==> src/rtl/pipe_stall_ctrl.sv <==
// Pipeline stall/bubble controller: per-stage load enables, incoming valid bits,
// branch-shadow FSM and indirect-op hold counter. Define PIPE_STALL_PERF_EN for stall counters.
module pipe_stall_ctrl #(
    parameter int NUM_STAGES = 5,
    parameter int BR_STAGE   = 3,
    parameter int IND_STAGE  = 2,
    parameter int IND_CYCLES = 2,
    parameter int CNT_W      = 16
) (
    input  logic                        clk,
    input  logic                        rst_n,
    input  logic [NUM_STAGES-1:0]       stage_valid,
    input  logic [NUM_STAGES-1:0]       stall_req,
    input  logic [NUM_STAGES-1:0]       bubble_req,
    input  logic                        br_decode,
    input  logic                        br_resolve,
    input  logic                        ind_req,
    output logic [NUM_STAGES-1:0]       load,
    output logic [NUM_STAGES-1:0]       valid_out,
    output logic                        br_busy,
    output logic                        ind_busy,
    output logic [NUM_STAGES*CNT_W-1:0] stall_cnt
);

    typedef enum logic {
        BR_IDLE,
        BR_WAIT
    } br_state_t;

    br_state_t             br_state;
    logic [3:0]            ind_cnt;
    logic [NUM_STAGES-1:0] hold;
    logic [NUM_STAGES-1:0] adv;
    logic                  down_hold;
    logic                  ind_start;
    logic                  ind_hold;
    logic                  br_shadow;
    logic                  br_res_q;
    logic                  squash_if;
    logic                  unused_msb;

    // Stages past the indirect stage never see ind_hold, so their hold is just the stall suffix.
    assign down_hold = |stall_req[NUM_STAGES-1:IND_STAGE+1];
    assign ind_start = ind_req & stage_valid[IND_STAGE] & (ind_cnt == 4'd0) & ~down_hold;
    assign ind_hold  = (ind_cnt != 4'd0) | ind_start;
    assign ind_busy  = (ind_cnt != 4'd0);

    always_comb begin
        hold = '0;
        hold[NUM_STAGES-1] = stall_req[NUM_STAGES-1];
        for (int i = NUM_STAGES - 2; i >= 0; i--) begin
            hold[i] = stall_req[i] | ((i == IND_STAGE) & ind_hold) | hold[i+1];
        end
    end

    assign adv       = ~hold;
    assign load      = rst_n ? adv : '0;
    assign br_shadow = (br_state != BR_IDLE) | br_decode;
    assign br_res_q  = br_resolve & adv[BR_STAGE+1];
    assign squash_if = br_shadow & ~adv[BR_STAGE+1];

    always_comb begin
        valid_out = '0;
        if (rst_n) begin
            valid_out[0] = ~squash_if;
            for (int i = 1; i < NUM_STAGES; i++) begin
                valid_out[i] = stage_valid[i-1] & adv[i-1] & ~bubble_req[i-1]
                             & ~(br_shadow & (i <= 1));
            end
        end
    end

    // A resolve arriving with the decode of a new branch wins: that decode is wrong-path.
    always_ff @(posedge clk or negedge rst_n) begin
        if (!rst_n) begin
            br_state <= BR_IDLE;
            br_busy  <= 1'b0;
        end else begin
            case (br_state)
                BR_IDLE: begin
                    if (br_decode & adv[2] & ~br_res_q) begin
                        br_state <= BR_WAIT;
                        br_busy  <= 1'b1;
                    end
                end
                BR_WAIT: begin
                    if (br_res_q) begin
                        br_state <= BR_IDLE;
                        br_busy  <= 1'b0;
                    end
                end
                default: begin
                    br_state <= BR_IDLE;
                    br_busy  <= 1'b0;
                end
            endcase
        end
    end

    always_ff @(posedge clk or negedge rst_n) begin
        if (!rst_n) begin
            ind_cnt <= 4'd0;
        end else if (ind_start) begin
            ind_cnt <= 4'(IND_CYCLES);
        end else if ((ind_cnt != 4'd0) && !down_hold) begin
            ind_cnt <= ind_cnt - 4'd1;
        end
    end

`ifdef PIPE_STALL_PERF_EN
    for (genvar g = 0; g < NUM_STAGES; g++) begin : g_perf
        logic [CNT_W-1:0] cnt_q;

        always_ff @(posedge clk or negedge rst_n) begin
            if (!rst_n) begin
                cnt_q <= '0;
            end else if (hold[g] && (cnt_q != {CNT_W{1'b1}})) begin
                cnt_q <= cnt_q + CNT_W'(1);
            end
        end

        assign stall_cnt[g*CNT_W +: CNT_W] = cnt_q;
    end
`else
    assign stall_cnt = '0;
`endif

    // The last stage's valid and bubble have no downstream register to feed.
    assign unused_msb = stage_valid[NUM_STAGES-1] ^ bubble_req[NUM_STAGES-1];

endmodule

==> config.mk <==
export PLATFORM = ihp-sg13g2
export DESIGN_NAME = pipe_stall_ctrl
export DESIGN_NICKNAME = d
export VERILOG_FILES = /design/src/rtl/pipe_stall_ctrl.sv
export SDC_FILE = /design/constraint.sdc
export NUM_CORES = 1
export LEC_CHECK = 0
export CELL_PAD_IN_SITES_DETAIL_PLACEMENT = 0
export CELL_PAD_IN_SITES_GLOBAL_PLACEMENT = 2
export CORE_UTILIZATION = 24
export CTS_BUF_LIST = sg13g2_buf_16
export DETAILED_ROUTE_END_ITERATION = 8
export DONT_BUFFER_PORTS = 1
export MAX_ROUTING_LAYER = Metal4
export PLACE_DENSITY_LB_ADDON = 0.1
export SLEW_MARGIN = 20
export SYNTH_ARGS = -nofsm -noshare
export SYNTH_HDL_FRONTEND = slang
export SYNTH_SLANG_ARGS = --single-unit
==> constraint.sdc <==
create_clock -name clk -period 0.95 [get_ports clk]
set_clock_uncertainty 0.2 [all_clocks]
set_input_delay 0.0475 -clock clk [delete_from_list [all_inputs] [get_ports clk]]
set_output_delay 0.0475 -clock clk [all_outputs]
set_load 0.01 [all_outputs]
==> ihp-sg13g2_excerpts/config.mk <==
# Some lines of ihp-sg13g2/config.mk
# A value set with ?= is a default, which the design's own settings replace.
export DONT_USE_CELLS += \
sg13g2_lgcp_1 \
sg13g2_sighold \
sg13g2_slgcp_1 \
sg13g2_dfrbp_2
export IO_PLACER_V ?= Metal2
export IO_PLACER_H ?= Metal3
export CORE_MARGIN ?= 17.5
export PLACE_DENSITY ?= 0.65
export MIN_ROUTING_LAYER    ?= Metal2
export MAX_ROUTING_LAYER    ?= Metal5
==> ihp-sg13g2_excerpts/tech.lef <==
# Some lines of ihp-sg13g2/lef/sg13g2_tech.lef
LAYER Metal1
  TYPE ROUTING ;
  DIRECTION HORIZONTAL ;
  PITCH 0.42 ;
  WIDTH 0.16 ;
END Metal1
LAYER Metal2
  TYPE ROUTING ;
  DIRECTION VERTICAL ;
  PITCH 0.48 ;
  WIDTH 0.20 ;
END Metal2
LAYER Metal3
  TYPE ROUTING ;
  DIRECTION HORIZONTAL ;
  PITCH 0.42 ;
  WIDTH 0.20 ;
END Metal3
LAYER Metal4
  TYPE ROUTING ;
  DIRECTION VERTICAL ;
  PITCH 0.48 ;
  WIDTH 0.20 ;
END Metal4
LAYER Metal5
  TYPE ROUTING ;
  DIRECTION HORIZONTAL ;
  PITCH 0.42 ;
  WIDTH 0.20 ;
END Metal5
# Some lines of ihp-sg13g2/lef/sg13g2_stdcell.lef
SITE CoreSite
  CLASS CORE ;
  SIZE 0.48 BY 3.78 ;
END CoreSite
==> ihp-sg13g2_excerpts/setRC.tcl <==
# Some lines of ihp-sg13g2/setRC.tcl
# Resistance in kohm and capacitance in pF, per um of wire. Final timing uses extracted values instead.
set_layer_rc -layer Metal2 -resistance 2.53519E-03 -capacitance 1.69121E-04
set_layer_rc -layer Metal3 -resistance 1.54329E-03 -capacitance 1.82832E-04
set_layer_rc -layer Metal4 -resistance 6.31424E-04 -capacitance 1.66454E-04
set_layer_rc -layer Metal5 -resistance 6.84051E-04 -capacitance 8.57431E-05
set_wire_rc -signal -resistance 2.07259E-03 -capacitance 1.73072E-04
set_wire_rc -clock -resistance 2.48603E-03 -capacitance 1.44812E-04
==> ihp-sg13g2_excerpts/cells.lib <==
/* Excerpt of the cell library that the flow read, with its values unchanged. Cells: for some kinds
   of gate, the type with the most total area after synthesis of run 1. Some cells of the worst
   setup path after layout of run 1 are included. Delay tables are given for some arcs of that path,
   cut to the rows and columns near its slews and loads. The other tables are samples, cut to their
   first index points. Everything else is left out. */
/* ihp-sg13g2/lib/sg13g2_stdcell_typ_1p20V_25C.lib */
library (sg13g2_stdcell_typ_1p20V_25C) {
  delay_model : table_lookup;
  capacitive_load_unit (1,pf);
  leakage_power_unit : "1pW";
  time_unit : "1ns";
  voltage_unit : "1V";
  nom_temperature : 25;
  nom_voltage : 1.2;
  operating_conditions (sg13g2_stdcell_typ_1p20V_25C) {
    process : 1;
    temperature : 25;
    voltage : 1.2;
  }
  power_lut_template (POWER_7x7ds1) {
    variable_1 : input_transition_time;
    variable_2 : total_output_net_capacitance;
  }
  lu_table_template (TIMING_DELAY_7x7ds1) {
    variable_1 : input_net_transition;
    variable_2 : total_output_net_capacitance;
  }
  cell (sg13g2_and2_2) {
    area : 10.8864;
    pin (X) {
      direction : "output";
      function : "(A*B)";
      timing () {
        related_pin : "A";
        timing_sense : positive_unate;
        timing_type : combinational;
        cell_rise (TIMING_DELAY_7x7ds1) {
          index_1 ("0.0186, 0.0966");
          index_2 ("0.001, 0.0468, 0.078");
          values ( \
            "0.0820807, 0.159907, 0.203916", \
            "0.118442, 0.19711, 0.241118" \
          );
        }
      }
    }
    pin (A) {
      direction : "input";
      capacitance : 0.00253864;
    }
    pin (B) {
      direction : "input";
      capacitance : 0.00255322;
    }
  }
  cell (sg13g2_and4_1) {
    area : 14.5152;
    pin (X) {
      direction : "output";
      function : "(A*B*C*D)";
      timing () {
        related_pin : "A";
        timing_sense : positive_unate;
        timing_type : combinational;
        cell_rise (TIMING_DELAY_7x7ds1) {
          index_1 ("0.0186, 0.0966, 0.174");
          index_2 ("0.001, 0.0234, 0.039");
          values ( \
            "0.113783, 0.19665, 0.242218", \
            "0.14386, 0.227413, 0.2729", \
            "0.168425, 0.252895, 0.298685" \
          );
        }
      }
    }
    pin (A) {
      direction : "input";
      capacitance : 0.00236977;
    }
    pin (B) {
      direction : "input";
      capacitance : 0.00249579;
    }
    pin (C) {
      direction : "input";
      capacitance : 0.00249119;
    }
    pin (D) {
      direction : "input";
      capacitance : 0.00249915;
    }
  }
  cell (sg13g2_buf_1) {
    area : 7.2576;
    cell_leakage_power : 110.317;
    pin (X) {
      direction : "output";
      function : "A";
      timing () {
        related_pin : "A";
        timing_sense : positive_unate;
        timing_type : combinational;
        cell_rise (TIMING_DELAY_7x7ds1) {
          index_1 ("0.174, 0.3294, 0.6408");
          index_2 ("0.001, 0.0234");
          values ( \
            "0.103788, 0.170779", \
            "0.132908, 0.202704", \
            "0.172056, 0.249008" \
          );
        }
      }
      internal_power () {
        related_pin : "A";
        rise_power (POWER_7x7ds1) {
          index_1 ("0.0186, 0.0966");
          index_2 ("0.001, 0.0234, 0.039");
          values ( \
            "0.00571442, 0.00612442, 0.00611389", \
            "0.00544305, 0.00577911, 0.00585591" \
          );
        }
      }
    }
    pin (A) {
      direction : "input";
      capacitance : 0.00226339;
    }
  }
  cell (sg13g2_dfrbpq_1) {
    area : 48.9888;
    cell_leakage_power : 510.516;
    pin (Q) {
      direction : "output";
      function : "IQ";
    }
    pin (CLK) {
      direction : "input";
      capacitance : 0.00276968;
    }
    pin (D) {
      direction : "input";
      capacitance : 0.00141962;
    }
    pin (RESET_B) {
      direction : "input";
      capacitance : 0.00508666;
    }
    ff (IQ,IQN) {
      clear : "RESET_B'";
      clocked_on : "CLK";
      next_state : "D";
    }
  }
  cell (sg13g2_dfrbpq_2) {
    area : 50.8032;
    pin (Q) {
      direction : "output";
      function : "IQ";
      timing () {
        related_pin : "CLK";
        timing_sense : non_unate;
        timing_type : rising_edge;
        cell_fall (TIMING_DELAY_7x7ds1) {
          index_1 ("0.0186, 0.0966");
          index_2 ("0.001, 0.0468");
          values ( \
            "0.166796, 0.229169", \
            "0.204373, 0.266674" \
          );
        }
      }
    }
    pin (CLK) {
      direction : "input";
      capacitance : 0.00277906;
    }
    pin (D) {
      direction : "input";
      capacitance : 0.00142328;
    }
    pin (RESET_B) {
      direction : "input";
      capacitance : 0.00513072;
    }
    ff (IQ,IQN) {
      clear : "RESET_B'";
      clocked_on : "CLK";
      next_state : "D";
    }
  }
  cell (sg13g2_nor4_2) {
    area : 21.7728;
    pin (Y) {
      direction : "output";
      function : "!(A+B+C+D)";
      timing () {
        related_pin : "A";
        timing_sense : negative_unate;
        timing_type : combinational;
        cell_rise (TIMING_DELAY_7x7ds1) {
          index_1 ("0.0186, 0.0966");
          index_2 ("0.001, 0.0468");
          values ( \
            "0.111204, 0.386114", \
            "0.13666, 0.41212" \
          );
        }
      }
    }
    pin (A) {
      direction : "input";
      capacitance : 0.00575888;
    }
    pin (B) {
      direction : "input";
      capacitance : 0.00571716;
    }
    pin (C) {
      direction : "input";
      capacitance : 0.00567206;
    }
    pin (D) {
      direction : "input";
      capacitance : 0.00553397;
    }
  }
  cell (sg13g2_o21ai_1) {
    area : 9.072;
    cell_leakage_power : 126.64;
    pin (Y) {
      direction : "output";
      function : "!((A1+A2)*B1)";
    }
    pin (A1) {
      direction : "input";
      capacitance : 0.00337155;
    }
    pin (A2) {
      direction : "input";
      capacitance : 0.0033406;
    }
    pin (B1) {
      direction : "input";
      capacitance : 0.00320963;
    }
  }
}
The excerpt's cells in the synthesized netlist of run 1

Cells by type:

| cell                          | count | area (sq um) |
|---|---|---|
| buf_1                         | 80    | 580.6 |
| dfrbpq_1                      | 6     | 293.9 |
| o21ai_1                       | 6     | 54.4 |
| nor4_2                        | 2     | 43.5 |
| and4_1                        | 2     | 29.0 |
| types not in the excerpt (15) | 34    | 308.4 |
| total                         | 130   | 1310.0 |

Cell delays on the worst setup path of the routed design of run 1

With extracted wires. A load is pins plus wire; the timer also models wire resistance, so a delay can differ from the table's value at that load.

Path kind: register to output
Clock arrival at the launching flip-flop: 0.1163 ns

Arcs:

| cell     | pins     | edge in and out | wire delay to the input (ns) | slew at the input (ns) | output load (pF) | arc delay (ns) | output arrival (ns) |
|---|---|---|---|---|---|---|---|
| dfrbpq_2 | CLK to Q | rise to fall    | 0.0000                       | 0.0171                 | 0.0094           | 0.1775         | 0.2938 |
| nor4_2   | A to Y   | fall to rise    | 0.0001                       | 0.0283                 | 0.0162           | 0.2056         | 0.4995 |
| buf_1    | A to X   | rise to rise    | 0.0003                       | 0.1896                 | 0.0064           | 0.1230         | 0.6228 |
| and4_1   | A to X   | rise to rise    | 0.0000                       | 0.0409                 | 0.0072           | 0.1452         | 0.7680 |
| and2_2   | A to X   | rise to rise    | 0.0001                       | 0.0543                 | 0.0127           | 0.1187         | 0.8868 |

Arrival time: 0.8870 ns
Data required time: 0.7025 ns
Path slack: -0.1845 ns

==> summary.txt, run 1 <==
placed insts: 139
Worst path max stage delay: 0.21 ns
Final Hold Viols: 4
Max IR drop VDD: 6391 uV
# Max-Cap Violations: 0
worst hold path endpoint: ind_cnt[0]
post-synthesis cell count: 130
WL per Instance: 25.11 um
status: complete, but fails checks
Final WS setup: -0.1845 ns
post-synth top area share: 44.32%
pins over their fanout limit: 0
Pwr per Cell Area: 847.0 nW/um^2
Vias: 556
num ports: 112
Avg Inst Size Synth: 10.08 sq um
Placer Congestion: 0.6846
Tap Count: 0
first-pass GRT wire length: 5241 um
final worst-path cycle share: 119.4%
Hold Path Class: in2reg
Layout fillers: 378
DIE HEIGHT: 108.9 um
vias in the first global route: 588
hold_buf cts: 5
Post-DP HPWL: 3357 um
final setup vio count: 12
PortBufs: 0
Worst Tran Pin Value: 0.3072 ns
unrepaired setup endpoints after global routing: true
root buf cell: buf_16
Main synth FF type: dfrbpq_1
setup TNS: -1.096 ns
Critical-path top delay cell: nor4_2
CP Class: reg2out
Static Leak: 228.1 nW
FF-to-FF Start: ind_cnt[0]
footprint of the multi-input gates: 417.3 sq um
P&R area growth vs syn: 27.01%
Critical Path AT: 0.89 ns
share of cells above drive strength 1: 11.76%
Final nets: 174
Reg clk slew, reported paths: 0.02 ns
1st-iter DRT viols: 25
Hold Path Cell Cnt: 2
largest cells by area after synthesis: buf_1 (44%), dfrbpq_1 (22%), o21ai_1 (4.2%)
H-Tree Depth: 1
worst reg2reg endpoint: br_busy
R2R depth: 4
Fmax: 881.5 MHz
Reg area: 297.6 sq um
Metal3 Track Usage GR: 5.853%
gr usage total: 5.918%
fin cells: 153
residual DRC count: 0
DRT antenna net count: 0
initial antenna violation count: 0
row cnt: 19
Critical Path Fanout Max: 3
Seq/Total Area, Yosys: 22.44%
Synthesis Warnings: 1
final wirelength: 3842 um
drt first pass iters: 4
Worst slew margin: 87.75%
CTS max path bufs: 2
Unique masters post-synth: 20
cts bufs inserted: 3
Critical Path Start Type: flip-flop
Initial Utilization: 24.84%
TritonCTS clock tree: done
gr ovfl total: 0
core area: 5274 sq um
area of the mapped netlist: 1310 sq um
hold path startpoint: stall_req[3]
clock sinks: 6
CP cell instances: nor4_2, buf_1, and4_1, and2_2
worst hold slack: -0.1168 ns
grt Metal4 use: 0%
n_diodes: 0
Tmin final: 1.134 ns
Skew-Pair Late Insertion Delay: 0.12 ns
Die Width: 108.9 um
routed vias/inst: 3.634
die area: 11850 sq um
Req. time, crit path: 0.70 ns
worst reg2reg setup slack: -0.07 ns
post-synth top area cell: buf_1
max-slew violations: 0
violated checks: negative hold slack, negative setup slack
largest net degree at the start of global routing: 8
busiest grt layer: Metal2
Seq cells post-synth: 6
Worst setup EP type: output port
Metal2 GRT Util: 11.92%
layout make-up:
cell class / count / share of cell area [%]
Clock buffer: 3 / 8.179
Clock inverter: 1 / 0.3272
Sequential cell: 6 / 17.88
Multi-Input combinational cell: 38 / 25.08
Inverter: 5 / 1.745
Timing Repair Buffer: 20 / 11.89
Tie cell: 80 / 34.90
per-layer routing:
layer,wire [um],up-vias,share of wire (%)
Metal1,-,307,-
Metal2,2336,241,61
Metal3,1483,8,39
Metal4,23,0,0.60
Metal5,0,-,0
worst max path at each step:
stage | start | end | slack (ns)
after floorplan | ind_cnt[0] | valid_out[3] | -0.02
after global placement | ind_cnt[0] | ind_cnt[2] | -0.08
after detailed placement | ind_cnt[3] | load[1] | -0.08
after CTS | ind_cnt[3] | valid_out[3] | -0.20
after global routing | ind_cnt[0] | valid_out[3] | -0.25
final | ind_cnt[0] | valid_out[3] | -0.18
Yosys cell counts, types with 2 or more instances:
cell type and count:
inv_1 5, and2_1 3, or3_1 2, nor3_1 4
buf_1 80, nor2b_1 4, nand2_1 2, nand2b_1 4
dfrbpq_1 6, nor4_1 2, nor2_1 2, o21ai_1 6
and4_1 2, nor4_2 2
cell families (layout without fill, tap and decap cells):
family                 Yosys count  after routing  synth area share, %
AO/OA/AOI/OAI                    7              7                5.125
buffers and inverters           85             29                46.40
other                            1             80               0.5540
multiplexers                     1              1                1.385
flip-flops                       6              6                22.44
AND/OR/NAND/NOR                 30             30                24.10
layout by cell type, fill, tap and decap left out:
master          n
nor2_2          1
nor2_1          1
a21o_1          1
nor3_1          3
nor2b_1         3
nand2_2         1
nand2b_1        4
dfrbpq_1        4
inv_2           1
buf_2           5
mux2_1          1
and2_1          2
or3_1           2
nor3_2          1
dlygate4sd2_1   1
and4_1          2
o21ai_1         6
and2_2          1
buf_1          10
dfrbpq_2        2
nor2b_2         1
tielo          80
dlygate4sd3_1   4
nand4_1         1
nor4_1          2
nand3_1         1
nor4_2          2
buf_16          3
inv_1           5
nand2_1         2
per-stage QoR:
stage | power (mW) | utilization [%] | hold WS [ns] | setup WS, ns | instance area, sq um
floorplan | 0.7126 | - | -0.06737 | -0.01990 | 1885
global placement | 0.7470 | 26.18 | -0.05319 | -0.07712 | 1381
detailed placement | 0.7473 | 26.18 | -0.05710 | -0.08463 | 1381
CTS | 1.371 | 31.10 | -0.1189 | -0.2016 | 1640
global route | 1.483 | 31.54 | -0.09369 | -0.2471 | 1664
finish | 1.409 | 31.54 | -0.1168 | -0.1845 | 1664
sequential cells by signal, summed over array words and instances (netlist names):
name,flops
ind_cnt,4
br_busy,1
br_state,1
worst max-delay path, delay by kind of cell, from the launching register on:
family | cells | cell delay, ns
DFF | 1 | 0.18
and+or+nand+nor | 3 | 0.48
buffers and inverters | 1 | 0.12
report_power, final:
part	total, mW	switching, mW	internal (mW)
logic	0.378	0.233	0.146
registers	0.468	0.0349	0.433
clock network	0.563	0.102	0.461
timing repair:
action                                 CTS  global route
endpoints found under the hold margin   13             4
pin swaps                                6             2
gates resized for setup                  6             4
setup buffers                            4             2
setup endpoints to repair               11            14
Power figures use the tool's default switching activity.
==> inputs of run 2 (changes only) <==
Settings changed: CELL_PAD_IN_SITES_GLOBAL_PLACEMENT 2 to 1, CORE_UTILIZATION 24 to 34.
==> run 2 against run 1 <==
- the run still ends with negative hold slack, negative setup slack unresolved
- clock power rose by 0.9%
- via count increased by 2.9%
- setup slack lost 0.0037 ns
- sequential share of layout area fell by 0.058 points
- die area fell by 21%
- flip-flop and latch count did not move
- total power increased by 0.87%
- fmax is 0.33% lower
- register-to-register slack about the same
- critical path type unchanged
==> summary.txt, run 2 (synthesis results as in run 1) <==
status: complete, but fails checks
violated checks: negative hold slack, negative setup slack
Gate power share: 27.2%
Metal2 GRT Util: 14.35%
Post-DP HPWL: 3197 um
Tap Count: 0
share of cells above drive strength 1: 11.18%
CTS max path bufs: 2
Skew-Pair Late Insertion Delay: 0.12 ns
final setup vio count: 12
Layout Utilization: 44.92%
cts bufs inserted: 3
Hold Path Class: in2reg
drt first pass iters: 4
root buf cell: buf_16
residual DRC count: 0
TritonCTS clock tree: done
Vias: 572
Sequential Power Share: 32.8%
placed cell area: 1381 sq um
routed vias/inst: 3.763
grt Metal4 use: 0%
n_diodes: 0
max-slew violations: 0
Critical Path Start Type: flip-flop
largest net degree at the start of global routing: 8
max reg flops: 4
final wirelength: 3697 um
H-Tree Depth: 1
Final WS setup: -0.1882 ns
pre-CTS setup slack: -0.09237 ns
WL per Instance: 24.32 um
initial antenna violation count: 0
fin cells: 152
Final Hold Viols: 4
most frequent cells in the layout: tielo (80), buf_1 (10), o21ai_1 (6), inv_1 (5)
hold_buf cts: 5
P&R area growth vs syn: 27.42%
Initial Utilization: 35.25%
PortBufs: 0
die area: 9423 sq um
Req. time, crit path: 0.70 ns
Clk pwr share: 40.0%
P_sw: 365.6 uW
Static Leak: 137.8 nW
Worst Tran Pin Value: 0.2849 ns
num ports: 112
first-pass GRT wire length: 4946 um
Final nets: 173
Largest regs: ind_cnt (4), br_busy (1), br_state (1)
# Max-Cap Violations: 0
vias in the first global route: 590
placed insts: 139
Most flops, register: ind_cnt
fin area: 1669 sq um
Critical Path AT: 0.89 ns
Reg clk slew, reported paths: 0.02 ns
busiest grt layer: Metal2
1st-iter DRT viols: 32
row cnt: 16
clock sinks: 6
cell internal pwr: 1.056 mW
Metal3 Track Usage GR: 7.297%
DIE HEIGHT: 97.07 um
pins over their fanout limit: 0
Worst slew margin: 88.64%
core area: 3716 sq um
Fmax: 878.6 MHz
switch share: 25.72%
setup TNS: -1.233 ns
Worst setup EP type: output port
Placer Congestion: 0.7494
Die Width: 97.07 um
worst hold slack: -0.1109 ns
Critical Path Fanout Max: 3
Max IR drop VDD: 5505 uV
Design Power: 1.422 mW
CP Class: reg2out
Tmin final: 1.138 ns
most common cell after layout, fill and taps aside: tielo
unrepaired setup endpoints after global routing: true
gr ovfl total: 0
final worst-path cycle share: 119.8%
gr usage total: 7.225%
DRT antenna net count: 0
Pwr per Cell Area: 851.6 nW/um^2
==> run 2: layer usage <==
metal / wire (um) / vias up / share of wire (%)
Metal5: 0 / - / 0
Metal4: 88 / 0 / 2.4
Metal3: 1502 / 19 / 41
Metal2: 2106 / 251 / 57
Metal1: - / 302 / -
==> run 2: worst paths after layout <==
kind,start,to,slack (ns),cells after the start
worst min-delay path,stall_req[3],ind_cnt[0],-0.11,2
min in group asynchronous,rst_n,ind_cnt[0],0.17,1
worst max-delay path,ind_cnt[3],valid_out[3],-0.19,4
max in group asynchronous,rst_n,br_state,0.35,1
worst max register to register,ind_cnt[3],ind_cnt[1],-0.08,4
worst min register to register,br_state,br_state,0.11,2
==> run 2: layout make-up <==
type                       instances  area [sq um]
sequential                         6         297.6
tie                               80         580.6
timing repair buffer              19         203.2
inverter                           5         29.03
fill                             228          2047
clock buffer                       3         136.1
clock inverter                     1         5.443
multi-input combinational         38         417.3
==> run 2: power by group through the flow <==
stage               Sequential (mW)  Clock, mW  Combinational [mW]
detailed placement            0.471          0               0.269
finish                        0.466      0.568               0.387
global route                  0.471      0.586               0.422
floorplan                     0.464          0               0.248
CTS                           0.467      0.570               0.346
global placement              0.471          0               0.271
==> run 2: what timing repair did <==
| item | CTS | global route |
|---|---|---|
| gates resized for setup | 5 | 6 |
| setup buffers | 3 | 2 |
| setup endpoints to repair | 12 | 14 |
| hold endpoints to repair | 14 | 4 |
| pin swaps | 4 | 3 |
==> run 2: worst max-delay path, cell delays in order (launching register included) <==
cell,delay [ns]
dfrbpq_2,0.18
nor4_2,0.21
buf_1,0.12
and4_1,0.15
and2_2,0.12
==> inputs of run 3 (changes only) <==
Settings changed: CORE_AREA set to 18 18 81 84, CORE_UTILIZATION 34 to not set, DIE_AREA set to 0 0 99 102.
Clock period 0.95 ns to 1.2 ns, I/O delays scaled along.
==> run 3 against run 2 <==
- highest routed layer unchanged
- the run ends with negative hold slack unresolved
- core utilization down 4.1 points
- register-to-register slack better by 0.18 ns
- worst hold slack improved by 0.086 ns
- largest power group unchanged
==> summary.txt, run 3 (synthesis results as in run 1) <==
unrepaired setup endpoints after global routing: false
gr usage total: 7.055%
violated checks: negative hold slack
most common cell after layout, fill and taps aside: tielo
CP bufs+invs: 1
Static Leak: 153.2 nW
final worst-path cycle share: 92.97%
Largest regs: ind_cnt (4), br_busy (1), br_state (1)
Critical Path Start Type: input pin
worst reg2reg setup slack: 0.10 ns
Fmax: 896.3 MHz
final setup vio count: 0
most frequent cells in the layout: tielo (80), dlygate4sd3_1 (9), o21ai_1 (6), dfrbpq_1 (6), inv_1 (5)
drt first pass iters: 4
die area: 10100 sq um
Req. time, crit path: 1.00 ns
placed cell area: 1317 sq um
CP Class: in2reg
Worst Tran Pin Value: 0.3321 ns
Reg clk slew, reported paths: 0.02 ns
root buf cell: buf_16
WL per Instance: 26.40 um
TritonCTS clock tree: done
Most flops, register: ind_cnt
Initial Utilization: 32.67%
footprint of the multi-input gates: 408.2 sq um
Vias: 528
Pwr per Cell Area: 646.4 nW/um^2
largest net degree at the start of global routing: 8
Hold Path Class: in2reg
share of cells above drive strength 1: 4.795%
Worst Setup SP: stall_req[4]
pins over their fanout limit: 0
P&R area growth vs syn: 24.93%
core area: 4010 sq um
row cnt: 17
routed vias/inst: 3.616
hold path startpoint: br_resolve
gr ovfl total: 0
Worst slew margin: 86.75%
Final Hold Viols: 1
num ports: 112
residual DRC count: 0
setup TNS: 0 ns
Layout fillers: 269
CP delay by family, top: buffers and inverters
worst hold slack: -0.02477 ns
max-slew violations: 0
Critical Path AT: 0.91 ns
initial antenna violation count: 0
DRT antenna net count: 0
final wirelength: 3854 um
cts bufs inserted: 3
Tmin final: 1.116 ns
Post-DP HPWL: 3333 um
H-Tree Depth: 1
clock sinks: 6
fin area: 1637 sq um
first-pass GRT wire length: 5428 um
Reg area: 293.9 sq um
Skew-Pair Late Insertion Delay: 0.12 ns
max reg flops: 4
Critical Path Fanout Max: 7
Critical-path top delay cell: dlygate4sd3_1
Placer Congestion: 0.7065
Worst setup EP type: flip-flop
Max IR drop VDD: 3673 uV
vias in the first global route: 623
PortBufs: 0
Final nets: 168
Die Width: 99 um
CP cell instances: dlygate4sd3_1, or3_1, nor2_1, mux2_1
FF-to-FF Start: ind_cnt[0]
DIE HEIGHT: 102 um
Tap Count: 0
1st-iter DRT viols: 25
Worst path max stage delay: 0.37 ns
n_diodes: 0
status: complete, but fails checks
CTS max path bufs: 2
# Max-Cap Violations: 0
[run 3: changes by cell type in the layout (fill, tap and decap cells not counted)]
cell	before	now
nor2_2	1	0
and2_1	2	3
dlygate4sd3_1	4	9
and2_2	1	0
nor2b_1	3	4
nor2b_2	1	0
dfrbpq_1	4	6
nor2_1	1	2
buf_8	1	0
inv_2	1	0
buf_2	3	0
buf_1	10	4
dfrbpq_2	2	0
[run 3: metrics by stage]
step | std cells | setup WS (ns) | hold WS [ns] | power (mW) | util, %
after detailed placement | 131 | 0.1182 | -0.03864 | 0.5555 | 32.85
after floorplan | 209 | 0.1983 | -0.04299 | 0.5628 | -
after global placement | 131 | 0.1183 | -0.03875 | 0.5516 | 32.85
after CTS | 145 | 0.02480 | 0.001986 | 1.045 | 40.68
after global routing | 146 | 0.005558 | 0.009526 | 1.113 | 40.81
final | 146 | 0.08436 | -0.02477 | 1.058 | 40.81
[run 3: layout make-up]
class | count | area share, %
tie cells | 80 | 35.48
inverters | 5 | 1.663
multi-input cells | 38 | 24.94
flip-flops and latches | 6 | 17.96
repair buffers | 14 | 11.64
clock buffers | 3 | 8.315
[run 3: metal layers]
| metal | GRT usage, % | wire (um) | up-vias |
|---|---|---|---|
| Metal1 | - | - | 294 |
| Metal2 | 13.21 | 2198 | 227 |
| Metal3 | 7.358 | 1600 | 7 |
| Metal4 | 0.5172 | 55 | 0 |
| Metal5 | - | 0 | - |
[run 3: final timing paths]
kind                              end  cells past startpoint
max                        ind_cnt[2]                      4
max reg2reg                ind_cnt[1]                      4
min in group asynchronous    br_state                      1
min reg2reg                ind_cnt[3]                      1
min                          br_state                      3
max in group asynchronous  ind_cnt[1]                      1
[run 3: where the power goes]
part | switching [mW] | internal (mW)
clock network | 0.0813 | 0.362
registers | 0.0326 | 0.340
logic | 0.155 | 0.0861
total | 0.269 | 0.789
[run 3: tightest hold or removal path, cell delays in order]
cell	delay [ns]
nand2b_1	0.08
nand3_1	0.07
o21ai_1	0.05
[run 3: repair_timing]
action / 4_1_cts / 5_1_grt
setup buffers: 1 / 1
pin swaps: 1 / 3
resized for setup: 1 / 1
endpoints found under the hold margin: 11 / 1
hold buffers: 10 / 1
setup endpoints to repair: 2 / 6
